==> src/rtl/icache_line_fill.sv <==
// ============================================================================
// icache_line_fill
//
// Line-fill engine between the L1 instruction cache and memory port 1.
// On an L1 miss it fetches the WORDS_PER_LINE words of the missing line one
// at a time over the MEM_RDEN1 / MEM_ADDR1 / memValid1 handshake. It assembles
// them into a line buffer and announces the finished line with a one-cycle
// LINE_VALID pulse.
//
// Optional feature macro: ICACHE_CWF_EN (critical word first). When it is
// defined, the fill starts at the missed word and wraps around the line, and
// the missed word is presented early on CRIT_VALID / CRIT_DATA. When it is
// undefined, the fill runs 0..WORDS_PER_LINE-1 and the CRIT_* outputs are
// tied to 0.
//
// Ports:
//   MEM_CLK     in   clock, rising edge
//   RST         in   asynchronous active-high reset
//   MISS        in   L1 miss request (level, held until LINE_VALID)
//   MISS_ADDR   in   word address of the missing instruction
//   MEM_RDEN1   out  read enable to memory port 1
//   MEM_ADDR1   out  word address to memory port 1 (0 outside REQ)
//   MEM_DOUT1   in   word returned by memory
//   memValid1   in   MEM_DOUT1 valid for the current MEM_ADDR1
//   BUSY        out  fill in progress
//   LINE_ADDR   out  line index of the filled line
//   LINE_DATA   out  assembled line, word i at [i*DATA_WIDTH +: DATA_WIDTH]
//   LINE_VALID  out  one-cycle pulse: line complete
//   CRIT_VALID  out  one-cycle pulse: missed word available
//   CRIT_DATA   out  missed word
// ============================================================================
module icache_line_fill #(
  parameter  int WORDS_PER_LINE = 8,
  parameter  int ADDR_WIDTH     = 14,
  parameter  int DATA_WIDTH     = 32,
  localparam int OFF_BITS       = $clog2(WORDS_PER_LINE)
) (
  input  logic                                MEM_CLK,
  input  logic                                RST,
  input  logic                                MISS,
  input  logic [ADDR_WIDTH-1:0]               MISS_ADDR,
  output logic                                MEM_RDEN1,
  output logic [ADDR_WIDTH-1:0]               MEM_ADDR1,
  input  logic [DATA_WIDTH-1:0]               MEM_DOUT1,
  input  logic                                memValid1,
  output logic                                BUSY,
  output logic [ADDR_WIDTH-OFF_BITS-1:0]      LINE_ADDR,
  output logic [WORDS_PER_LINE*DATA_WIDTH-1:0] LINE_DATA,
  output logic                                LINE_VALID,
  output logic                                CRIT_VALID,
  output logic [DATA_WIDTH-1:0]               CRIT_DATA
);

  localparam logic [OFF_BITS-1:0] LAST_COUNT = OFF_BITS'(WORDS_PER_LINE - 1);

  typedef enum logic [1:0] {IDLE, REQ, GAP, DONE} state_t;

  state_t              state;
  logic [OFF_BITS-1:0] offset;
  logic [OFF_BITS-1:0] count;
  logic [OFF_BITS-1:0] start_off;
  logic [DATA_WIDTH-1:0] buffer [WORDS_PER_LINE];

`ifdef ICACHE_CWF_EN
  assign start_off = MISS_ADDR[OFF_BITS-1:0];
`else
  // Line always fetched from word 0; the in-line offset of the miss is unused.
  logic unused_miss_off;
  assign unused_miss_off = ^MISS_ADDR[OFF_BITS-1:0];
  assign start_off       = '0;
`endif

  // The buffer doubles as the line output; words are overwritten in place as
  // the next fill proceeds.
  for (genvar i = 0; i < WORDS_PER_LINE; i++) begin : g_pack
    assign LINE_DATA[i*DATA_WIDTH +: DATA_WIDTH] = buffer[i];
  end

  // Control FSM. All outputs are registered here, so memValid1 never reaches
  // an output combinationally.
  always_ff @(posedge MEM_CLK or posedge RST) begin
    if (RST) begin
      state      <= IDLE;
      BUSY       <= 1'b0;
      MEM_RDEN1  <= 1'b0;
      MEM_ADDR1  <= '0;
      LINE_VALID <= 1'b0;
      LINE_ADDR  <= '0;
      offset     <= '0;
      count      <= '0;
      for (int i = 0; i < WORDS_PER_LINE; i++) buffer[i] <= '0;
    end else begin
      case (state)
        IDLE: begin
          if (MISS) begin
            state     <= REQ;
            BUSY      <= 1'b1;
            MEM_RDEN1 <= 1'b1;
            MEM_ADDR1 <= {MISS_ADDR[ADDR_WIDTH-1:OFF_BITS], start_off};
            LINE_ADDR <= MISS_ADDR[ADDR_WIDTH-1:OFF_BITS];
            offset    <= start_off;
            count     <= '0;
          end
        end
        REQ: begin
          if (memValid1) begin
            buffer[offset] <= MEM_DOUT1;
            offset         <= offset + 1'b1;  // wraps around the line
            count          <= count + 1'b1;
            MEM_RDEN1      <= 1'b0;
            MEM_ADDR1      <= '0;
            if (count == LAST_COUNT) begin
              state      <= DONE;
              LINE_VALID <= 1'b1;
            end else begin
              state <= GAP;
            end
          end
        end
        GAP: begin
          // One idle cycle with the read enable low so the memory restarts
          // its latency for the next address.
          state     <= REQ;
          MEM_RDEN1 <= 1'b1;
          MEM_ADDR1 <= {LINE_ADDR, offset};
        end
        DONE: begin
          // MISS is deliberately not sampled here; a held MISS is taken in
          // IDLE on the next edge.
          state      <= IDLE;
          BUSY       <= 1'b0;
          LINE_VALID <= 1'b0;
        end
        default: state <= IDLE;
      endcase
    end
  end

`ifdef ICACHE_CWF_EN
  // The first capture of a fill is always the missed word.
  logic first_capture;
  assign first_capture = (state == REQ) && memValid1 && (count == '0);

  always_ff @(posedge MEM_CLK or posedge RST) begin
    if (RST) begin
      CRIT_VALID <= 1'b0;
      CRIT_DATA  <= '0;
    end else begin
      CRIT_VALID <= first_capture;
      if (first_capture) CRIT_DATA <= MEM_DOUT1;
    end
  end
`else
  assign CRIT_VALID = 1'b0;
  assign CRIT_DATA  = '0;
`endif

endmodule

==> config.mk <==
export PLATFORM = asap7
export DESIGN_NAME = icache_line_fill
export DESIGN_NICKNAME = d
export VERILOG_FILES = /design/src/rtl/icache_line_fill.sv
export SDC_FILE = /design/constraint.sdc
export NUM_CORES = 1
export LEC_CHECK = 0
export ABC_AREA = 1
export BUFFER_PORTS_ARGS = -buffer_cell BUFx2_ASAP7_75t_R
export CORE_UTILIZATION = 30
export CORNER = TC
export DETAILED_ROUTE_END_ITERATION = 7
export GPL_TIMING_DRIVEN = 0
export SYNTH_ARGS = -nofsm -noshare
export SYNTH_HDL_FRONTEND = slang
export SYNTH_SLANG_ARGS = --single-unit
==> constraint.sdc <==
# times in ps, capacitances in fF
create_clock -name MEM_CLK -period 1020 [get_ports MEM_CLK]
set_clock_uncertainty 20 [all_clocks]
set_input_delay 153 -clock MEM_CLK [delete_from_list [all_inputs] [get_ports MEM_CLK]]
set_output_delay 153 -clock MEM_CLK [all_outputs]
set_load 10 [all_outputs]
**Word-level counts from Yosys, hierarchy flattened**

Cells that the tools add are included.

- Muxes and demuxes: 22
- Magnitude comparators: 2
- Reduce and logical (&&, ||, !) cells: 13
- $add $sub $neg: 2
- Equal/unequal tests: 7
- Bitwise logic cells: 1

Operator list:

| kind | number |
|---|---|
| $bwmux 256 | 1 |
| $demux 32 s3 | 1 |
| $pmux 14 s3 | 1 |
| $mux 32 | 1 |
| $mux 14 | 2 |
| $pmux 3 s2 | 2 |
| $mux 3 | 3 |
| $reduce_and 3->1 | 3 |
| $pmux 2 s4 | 1 |
| $reduce_and 2->1 | 4 |
| $add 3x1->3 const B | 2 |
| $ne 2x2->1 const B | 3 |
| $reduce_bool 2->1 | 3 |
| $mux 1 | 5 |
| $eq 2x2->1 const B | 2 |
| $ge 4x4->1 const B | 1 |
| $lt 4x1->1 const B | 1 |
| $mux 2 | 2 |
| $not 3->4 | 1 |
| $pmux 1 s2 | 2 |
| $eq 3x3->1 const B | 1 |
| $pmux 1 s3 | 1 |
| $reduce_bool 3->1 | 1 |
| $eq 2x1->1 const B | 1 |
| 2 further kinds | 2 |

- Bits of input ports: 50
- Register bits after elaboration: 292

**Logic depth before layout (Yosys ltp)**

Gate-level depths: netlist (run 1).

- Depth in word-level cells: 6
- Depth in mapped cells: 8
- Gate-level depth less buffers: 6

**Worst setup path before layout (run 1)**

Ideal clock, no wire load.

- Path kind: input-to-reg
- Start: input port memValid1
- End: register buffer (netlist bit LINE_DATA[70])
- Arrival time: 332.5 ps
- Path slack: 641.1 ps
- Required time: 973.6 ps
- Stages on the path: 6
- Cell sequence: BUFx2 NAND3x2 BUFx2 BUFx2 OAI21x1 OAI21x1

- Word-level cells in the longest chain between the ends: 1

Ends and longest elaborated chain:

| element | RTL line | text |
|---|---|---|
| start, declared | 45 | `input logic memValid1,` |
| $reduce_and 2->1 (no line) | -- |  |
| end signal, assigned by index | 107 | `buffer[offset] <= MEM_DOUT1;` |
| end, declared | 62 | `logic [DATA_WIDTH-1:0] buffer [WORDS_PER_LINE];` |

Every way passes these cells.
A chain may end at the register's enable or synchronous reset.

**Final worst setup path (run 1)**

- Start: register LINE_ADDR[1]
- End: output port LINE_ADDR[1]

RTL lines:

| element | RTL line | text |
|---|---|---|
| start, declared | 47 | `output logic [ADDR_WIDTH-OFF_BITS-1:0] LINE_ADDR,` |
| start signal, assigned | 100 | `LINE_ADDR <= MISS_ADDR[ADDR_WIDTH-1:OFF_BITS];` |

No word-level cell between the ends.

==> run_results.csv, run 1 <==
group,metric,value,unit
cells_and_area,drive_gt1_share,22.71,%
timing,slew_violations,0,
logic_synthesis,synth_area,238.7,um2
logic_synthesis,syn_inst,1656,
timing,worst_pin_slew,149.4,ps
detailed_routing,vias,16920,
critical_path,arrival,220,ps
logic_synthesis,synth_area_per_cell,0.1442,um2
placement,gp_congestion,0.5525,
cells_and_area,design_area,291.4,um2
floorplan,core_region_area,790.0,um2
clock_network,holdBufCountCts,0,
floorplan,dieArea,912.6,um2
outcome,status,"complete, no violations",
detailed_routing,drc,0,
global_route,first_global_vias,15800,
timing,fmax,2543,MHz
floorplan,die_w,30.21,um
power,power,0.001954,W
floorplan,initial_core_util,30.22,%
critical_path,crit_path_max_incr_delay,66,ps
timing,hold-worst-slack,36.80,ps
timing,setup_viol,0,
critical_path,end_kind,"output port",
global_route,grt_max_degree,56,
logic_synthesis,ys_top_cells_by_area,"DFFASRHQNx1, OAI21x1, NAND3x1, NAND2x1, INVx1",
critical_path,crit_required,847,ps
clock_network,cts_setup_buffers,0,
cells_and_area,utilization,36.89,%
logic_synthesis,synth_seq_cells,292,
clock_network,clkLatencyLatePin,90,ps
logic_synthesis,yosysSeqAreaShare,46.37,%
clock_network,cts_made_buffers,19,
critical_path,path_buf_inv,2,
logic_synthesis,synth_warnings,1,
timing,slew_headroom,53.32,%
clock_network,cts_resized,0,
cells_and_area,final_common_cell,"BUFx2",
detailed_routing,ant_nets,0,
cells_and_area,syn_to_final_growth,22.07,%
run,cap_viol_max_count,0,
critical_path,crit_fanout,2,
clock_network,clock-sinks,292,
timing,layout_min_cycle_time,393.2,ps
logic_synthesis,yosysTopAreaCell,"DFFASRHQNx1",
floorplan,dieHeight,30.21,um
detailed_routing,wl_per_cell,2.791,um
timing,hold_viol,0,
placement,pre_cts_slack,592.3,ps
detailed_routing,first_pass_iters,6,
clock_network,cts_buffer_depth,3,
clock_network,cts_tree,"built",
placement,place_area,284.4,um2
placement,place_hpwl,5462,um
timing,period_share,38.55,%
global_route,overflow,0,
cells_and_area,final_cell_mix,"BUFx2, OAI21x1, INVx1",
timing,rsz0062_at_grt,"no",
critical_path,start_kind,"flop",
global_route,grt_usage,9.372,%
power,vdd_ir_drop_max,1.594,mV
power,p_leak,198.4,nW
critical_path,crit_chain,"INVx1, BUFx2",
critical_path,cpLargestDelayFamily,"flip-flops",
detailed_routing,drt_iter0_drc,232,
clock_network,htreeDepth,1,
critical_path,path_class,"flop to output port",
clock_network,clkSlewWorstSetupHoldPaths,16,ps
global_route,grt_pass1_wl,10200,um
placement,port_buffers,297,
cells_and_area,layout.nets,2352,
detailed_routing,routed_via_density,6.576,
floorplan,pin_count,367,
clock_network,clock-root-buffer,"BUFx8",
power,power_density,6704,mW/mm2
logic_synthesis,yosys.area.top_type_share,46.37,%
detailed_routing,drt-total-wl,7180,um
timing,fin_ws,626.8,ps
critical_path,cpMaxStageDelayCell,"DFFASRHQNx1",
floorplan,fp-row-count,104,
min_path,hold_path.class,"flop to flop",
cells_and_area,antenna_cells,0,
logic_synthesis,ys_types,27,
[cells by family after synthesis]
kind of cell / after synthesis / share of synthesized area, %
buf+inv: 519 / 12.09
xor+xnor: 3 / 0.2015
flops: 292 / 46.37
compound gates: 371 / 17.92
simple gates: 469 / 23.38
other cells: 2 / 0.03664
[metrics by stage]
step | setup TNS (ps) | cells
final | 0 | 2573
after global routing | 0 | 2573
after CTS | 0 | 2573
after detailed placement | 0 | 2542
after global placement | -67603 | 2537
after floorplan | 0 | 1979
[worst paths after layout]
| check | start | endpoint | slack (ps) | depth (start not counted) |
|---|---|---|---|---|
| setup reg to reg | state[1] | LINE_DATA[244] | 666 | 8 |
| hold reg to reg | MEM_ADDR1[1] | MEM_ADDR1[1] | 37 | 1 |
| hold / removal | MEM_ADDR1[1] | MEM_ADDR1[1] | 37 | 1 |
| max in group asynchronous | RST | LINE_DATA[86] | 679 | 5 |
| setup / recovery | LINE_ADDR[1] | LINE_ADDR[1] | 627 | 2 |
| min in group asynchronous | RST | LINE_DATA[196] | 63 | 2 |
[flip-flops by register name (all words and copies together) (netlist names)]
register / count
count: 3
state: 2
MEM_RDEN1: 1
LINE_DATA: 256
offset: 3
BUSY: 1
LINE_VALID: 1
MEM_ADDR1: 14
LINE_ADDR: 11
[power by group]
part           internal, W  switching (W)  total (W)
logic             0.000275       0.000942    0.00122
clock network     0.000138       0.000127   0.000265
registers         0.000436      0.0000354   0.000471
total             0.000849        0.00110    0.00195
[Yosys cell counts, drive strengths merged]
| cell type | count |
|---|---|
| AND2 | 1 |
| OA21 | 1 |
| XOR2 | 2 |
| TIEHI | 1 |
| XNOR2 | 1 |
| AOI21 | 2 |
| NAND2 | 244 |
| OR3 | 2 |
| NOR2 | 25 |
| INV | 342 |
| OA22 | 1 |
| NOR3 | 1 |
| NAND3 | 196 |
| OAI21 | 350 |
| BUF | 177 |
| DFFASRHQN | 292 |
| AO21 | 17 |
| TIELO | 1 |
[layout make-up]
class,count,area [um2]
timing repair buffer,302,23.84
clock buffer,26,6.663
tie,325,14.22
sequential,292,110.7
fill,3827,498.6
multi-input combinational,843,99.10
buffer,177,13.82
clock inverter,5,0.3937
tap,261,7.611
inverter,342,15.08
[routing by layer]
layer / GRT usage [%] / routed length (um)
M2: 21.53 / 2733
M3: 20.01 / 3636
M4: 2.237 / 567
M5: 1.673 / 243
M6: 0 / 0
M7: 0 / 0
(Power assumes the default switching activity.)
==> inputs of run 2 (changes only) <==
==> constraint.sdc (replaced) <==
# times in ps, capacitances in fF
create_clock -name MEM_CLK -period 370 [get_ports MEM_CLK]
set_clock_uncertainty 20 [all_clocks]
set_input_delay 55.5 -clock MEM_CLK [delete_from_list [all_inputs] [get_ports MEM_CLK]]
set_output_delay 55.5 -clock MEM_CLK [all_outputs]
set_load 10 [all_outputs]
==> run 2 against run 1 <==
  * Via count increased by 3.3%
  * Global-route usage increased by 0.11 points
  * Clock power increased to 2.8 times the previous value
==> run_results.csv, run 2 (synthesis gave the netlist of run 1 again) <==
group,metric,value,unit
clock_network,clkSlewWorstSetupHoldPaths,17,ps
timing,slew_headroom,26.89,%
cells_and_area,drive_gt1_share,25.05,%
critical_path,cpMaxStageDelayCell,"DFFASRHQNx1",
clock_network,clkLatencyLatePin,90,ps
detailed_routing,drc,0,
global_route,grt_pass1_wl,10340,um
critical_path,ff2ff_setup_slack,23,ps
cells_and_area,syn_to_final_growth,24.04,%
clock_network,cts_tree,"built",
critical_path,crit_top_cell,"BUFx3",
detailed_routing,drt_iter0_drc,289,
cells_and_area,multi_input_area,99.23,um2
critical_path,crit_chain,"BUFx3, INVx1, NOR2x2, BUFx6f, BUFx3, NAND3x1, NAND2x1",
cells_and_area,fillCellCount,3882,
detailed_routing,wl_m4,595,um
timing,worst_pin_slew,234.0,ps
timing,fmax,2881,MHz
critical_path,crit_path_max_incr_delay,56,ps
detailed_routing,drt-total-wl,7270,um
floorplan,dieHeight,30.21,um
cells_and_area,largest_reg_flops,256,
timing,hold_viol,0,
floorplan,pin_count,367,
placement,place_hpwl,5410,um
min_path,hold_path.class,"primary input to flop",
detailed_routing,vias,17480,
power,power_density,18380,mW/mm2
critical_path,start_kind,"flop",
cells_and_area,antenna_cells,0,
global_route,overflow,0,
floorplan,core_region_area,790.0,um2
timing,slew_violations,0,
critical_path,arrival,408,ps
detailed_routing,wl_m3,3692,um
cells_and_area,utilization,37.49,%
power,p_leak,202.3,nW
floorplan,dieArea,912.6,um2
detailed_routing,first_pass_iters,4,
cells_and_area,design_area,296.1,um2
placement,gp_congestion,0.5433,
global_route,grt_usage,9.482,%
timing,layout_min_cycle_time,347.0,ps
global_route,grt_max_degree,106,
global_route,first_global_vias,16090,
cells_and_area,layout.nets,2421,
clock_network,cts_buffer_depth,3,
clock_network,htreeDepth,1,
floorplan,initial_core_util,30.22,%
power,vdd_ir_drop_max,5.250,mV
floorplan,die_w,30.21,um
cells_and_area,final_cell_mix,"BUFx2, OAI21x1, INVx1",
critical_path,cpLargestDelayFamily,"buffers and inverters",
detailed_routing,ant_nets,0,
timing,period_share,93.80,%
clock_network,cts_made_buffers,19,
placement,place_area,283.1,um2
clock_network,cts_setup_buffers,0,
timing,setup_viol,0,
cells_and_area,final-seq-area,110.7,um2
clock_network,clock-root-buffer,"BUFx8",
detailed_routing,routed_via_density,6.612,
run,cap_viol_max_count,0,
critical_path,crit_required,431,ps
timing,rsz0062_at_grt,"no",
critical_path,path_buf_inv,4,
detailed_routing,drt-m2-wl,2757,um
power,power,0.005442,W
floorplan,fp-row-count,104,
critical_path,path_class,"flop to flop",
clock_network,clock-sinks,292,
critical_path,end_kind,"flop",
critical_path,crit_fanout,10,
placement,port_buffers,297,
detailed_routing,wl_per_cell,2.750,um
cells_and_area,final_common_cell,"BUFx2",
outcome,status,"complete, no violations",
[run 2: area by class of cell]
type,instances,area share (%)
tie cells,325,4.800
inverters,342,5.125
well taps,261,2.570
multi-input cells,843,33.51
flip-flops and latches,292,37.38
clock inverters,6,0.1723
clock buffers,27,2.275
plain buffers,177,4.667
repair buffers,371,9.502
[run 2: stage by stage]
step                      setup TNS, ps  hold slack [ps]  instances  setup WS (ps)
after detailed placement              0            37.30       2539          13.87
after CTS                             0            4.480       2643          10.83
final                                 0            10.07       2644          22.96
after global routing                  0            5.267       2644          7.553
after global placement           -25436            36.92       2537         -123.2
after floorplan                       0            34.81       1979          35.56
[run 2: report_power, final]
part / leakage (nW) / total (W) / switching [W] / internal, W
clock: 10.9 / 0.000741 / 0.000356 / 0.000385
combinational: 146 / 0.00340 / 0.00262 / 0.000780
sequential: 45.0 / 0.00130 / 0.0000988 / 0.00120
total: 202 / 0.00544 / 0.00308 / 0.00237
[run 2: repair_timing]
| item | in CTS | in global routing |
|---|---|---|
| gates resized for setup | 0 | 1 |
| setup endpoints to repair | 0 | 6 |
| hold buffers | 71 | 0 |
| endpoints found under the hold margin | 373 | 0 |
[run 2: layer usage]
metal / GRT usage, % / part of all wire (%)
M2: 21.65 / 38
M3: 20.40 / 51
M4: 2.267 / 8.2
M5: 1.624 / 3.1
M6: 0 / 0
M7: 0 / 0
[run 2: worst register-to-register path, delay by kind of cell (launching register included)]
kind,cells,stage delay [ps]
and+or+nand+nor,3,107
buffers and inverters,4,155
DFF,1,56
[run 2: worst paths after layout]
kind	to	cells after the start	start
hold reg to reg	MEM_ADDR1[2]	1	MEM_ADDR1[2]
hold / removal	LINE_DATA[42]	4	MEM_DOUT1[10]
max in group asynchronous	LINE_DATA[20]	7	RST
min in group asynchronous	LINE_DATA[197]	5	RST
setup / recovery	LINE_DATA[31]	7	offset[0]
setup reg to reg	LINE_DATA[31]	7	offset[0]
==> inputs of run 3 (changes only) <==
--- a/config.mk
+++ b/config.mk
@@ -9,6 +9,8 @@
 export BUFFER_PORTS_ARGS = -buffer_cell BUFx2_ASAP7_75t_R
 export CORE_UTILIZATION = 30
 export CORNER = TC
+export CTS_BUF_LIST = BUFx4_ASAP7_75t_R BUFx8_ASAP7_75t_R
+export CTS_CLUSTER_DIAMETER = 40
 export DETAILED_ROUTE_END_ITERATION = 7
 export GPL_TIMING_DRIVEN = 0
 export SYNTH_ARGS = -nofsm -noshare
==> run 3 against run 2 <==
  * The run now ends with slew limit unresolved
  * Total power is 2.2% higher
  * Sequential share of layout area is 0.23 points lower
  * Clock power is 19% higher
  * Critical path type unchanged
  * Largest cell class unchanged
==> run_results.csv, run 3 (synthesis gave the netlist of run 1 again) <==
group,metric,value,unit
global_route,first_global_vias,16260,
critical_path,r2r-start,"offset[0]",
timing,period_share,93.26,%
global_route,grt_use_m2,21.63,%
floorplan,die_w,30.21,um
floorplan,core_region_area,790.0,um2
critical_path,path_buf_inv,4,
detailed_routing,vias,17540,
critical_path,ff2ff_setup_slack,25,ps
clock_network,clkLatencyLatePin,84,ps
timing,hold_viol,0,
detailed_routing,drc,0,
critical_path,path_class,"flop to flop",
global_route,grt-busiest-layer,"M2",
cells_and_area,final_cell_mix,"BUFx2, OAI21x1, INVx1",
clock_network,clkSlewWorstSetupHoldPaths,15,ps
critical_path,arrival,402,ps
power,vdd_ir_drop_max,5.251,mV
clock_network,cts_made_buffers,41,
critical_path,r2r_cells,7,
global_route,overflow,0,
outcome,status,"complete, but fails checks",
detailed_routing,drt-total-wl,7317,um
detailed_routing,first_pass_iters,4,
detailed_routing,ant_nets,0,
min_path,hold_path.class,"primary input to flop",
clock_network,clock-sinks,292,
power,power_density,18670,mW/mm2
cells_and_area,final_common_cell,"BUFx2",
timing,layout_min_cycle_time,345.1,ps
critical_path,crit_chain,"BUFx3, INVx1, NOR2x2, BUFx6f, BUFx3, NAND3x1, NAND2x1",
critical_path,timing.rr.end,"LINE_DATA[31]",
timing,setup_viol,0,
floorplan,initial_core_util,30.22,%
critical_path,crit_fanout,10,
critical_path,end_kind,"flop",
detailed_routing,drt_iter0_drc,281,
critical_path,crit_required,427,ps
clock_network,cts_tree,"built",
critical_path,cpLargestDelayFamily,"buffers and inverters",
placement,port_buffers,297,
cells_and_area,largest_reg_flops,256,
power,p_leak,203.7,nW
floorplan,dieArea,912.6,um2
run,cap_viol_max_count,0,
placement,place_hpwl,5410,um
cells_and_area,syn_to_final_growth,24.81,%
clock_network,cts_buffer_depth,3,
timing,slew_violations,17,
critical_path,cpMaxStageDelayCell,"DFFASRHQNx1",
global_route,grt_pass1_wl,10420,um
cells_and_area,fillCellCount,3903,
floorplan,dieHeight,30.21,um
min_path,holdCritStartpoint,"MEM_DOUT1[29]",
critical_path,crit_path_max_incr_delay,56,ps
detailed_routing,routed_via_density,6.580,
critical_path,start_kind,"flop",
outcome,violations,"slew limit",
cells_and_area,antenna_cells,0,
global_route,grt_usage,9.592,%
timing,fmax,2898,MHz
global_route,grt_max_degree,106,
clock_network,htreeDepth,2,
power,power,0.005563,W
global_route,grtUsagem3,20.38,%
global_route,grt_util_m4,2.645,%
cells_and_area,layout.nets,2428,
floorplan,pin_count,367,
timing,rsz0062_at_grt,"no",
cells_and_area,drive_gt1_share,25.74,%
timing,worst_pin_slew,333.8,ps
placement,gp_congestion,0.5433,
clock_network,clock-root-buffer,"BUFx8",
min_path,hold-path-endpoint,"LINE_DATA[29]",
min_path,hold_depth,3,
floorplan,fp-row-count,104,
timing,fin_ws,24.93,ps
cells_and_area,utilization,37.72,%
critical_path,crit_top_cell,"BUFx3",
placement,pre_cts_slack,13.87,ps
timing,slew_headroom,-4.319,%
detailed_routing,wl_per_cell,2.745,um
[run 3: cell count changes in the layout (fill, tap and decap cells not counted), moves of 2 or more]
cell / change
BUFx2: -18
INVx2: +6
INVx5: -2
BUFx10: -3
BUFx8: +47
BUFx4: +11
BUFx16f: -16
[run 3: worst max-delay path by stage]
stage               startpoint              to  slack, ps  cells after the start
floorplan                  RST            BUSY         36                      1
global placement           RST   LINE_DATA[23]       -123                      2
detailed placement    state[1]  LINE_DATA[247]         14                      8
CTS                   state[1]  LINE_DATA[247]         13                      8
global route         offset[0]   LINE_DATA[31]          9                      7
finish               offset[0]   LINE_DATA[31]         25                      7
[run 3: per-layer routing]
layer	vias to the layer above	share of wire [%]	wire [um]
M1	6160	-	-
M2	10060	38	2760
M3	1043	51	3701
M4	281	8.3	604
M5	0	3.4	250
M6	0	0	0
M7	-	0	0
[run 3: final cells by class]
cell class / instances / area (um2) / area share (%)
inverters: 342 / 15.18 / 5.094
tie cells: 325 / 14.22 / 4.771
repair buffers: 356 / 26.68 / 8.954
clock buffers: 62 / 10.05 / 3.371
well taps: 261 / 7.611 / 2.554
clock inverters: 8 / 0.4957 / 0.1664
multi-input cells: 843 / 99.23 / 33.30
plain buffers: 177 / 13.82 / 4.639
flip-flops and latches: 292 / 110.7 / 37.15
[run 3: repair_timing]
action                                  4_1_cts  5_1_grt
endpoints found under the setup margin        0        8
hold buffers                                 56        1
setup buffers                                 0        0
hold endpoints to repair                    302        3
gates resized for setup                       0        1
[run 3: through the flow]
step | cell area [um2] | instances | hold WS [ps] | setup TNS (ps)
2_1_floorplan | 252.9 | 1979 | 34.81 | 0
3_3_place_gp | 282.2 | 2537 | 36.92 | -25436
3_5_place_dp | 283.1 | 2539 | 37.30 | 0
4_1_cts | 297.8 | 2665 | 0.3410 | 0
5_1_grt | 298.0 | 2666 | 1.967 | 0
6_report | 298.0 | 2666 | 6.397 | 0
[run 3: worst register-to-register path, delay by kind of cell (launching register included)]
family                 cells  stage delay [ps]
and+or+nand+nor            3              107
DFF                        1               56
buffers and inverters      4              156
[run 3: report_power, final]
part	switching (W)	internal (W)
Combinational	0.00262	0.000762
Sequential	0.0000985	0.00120
Clock	0.000361	0.000521
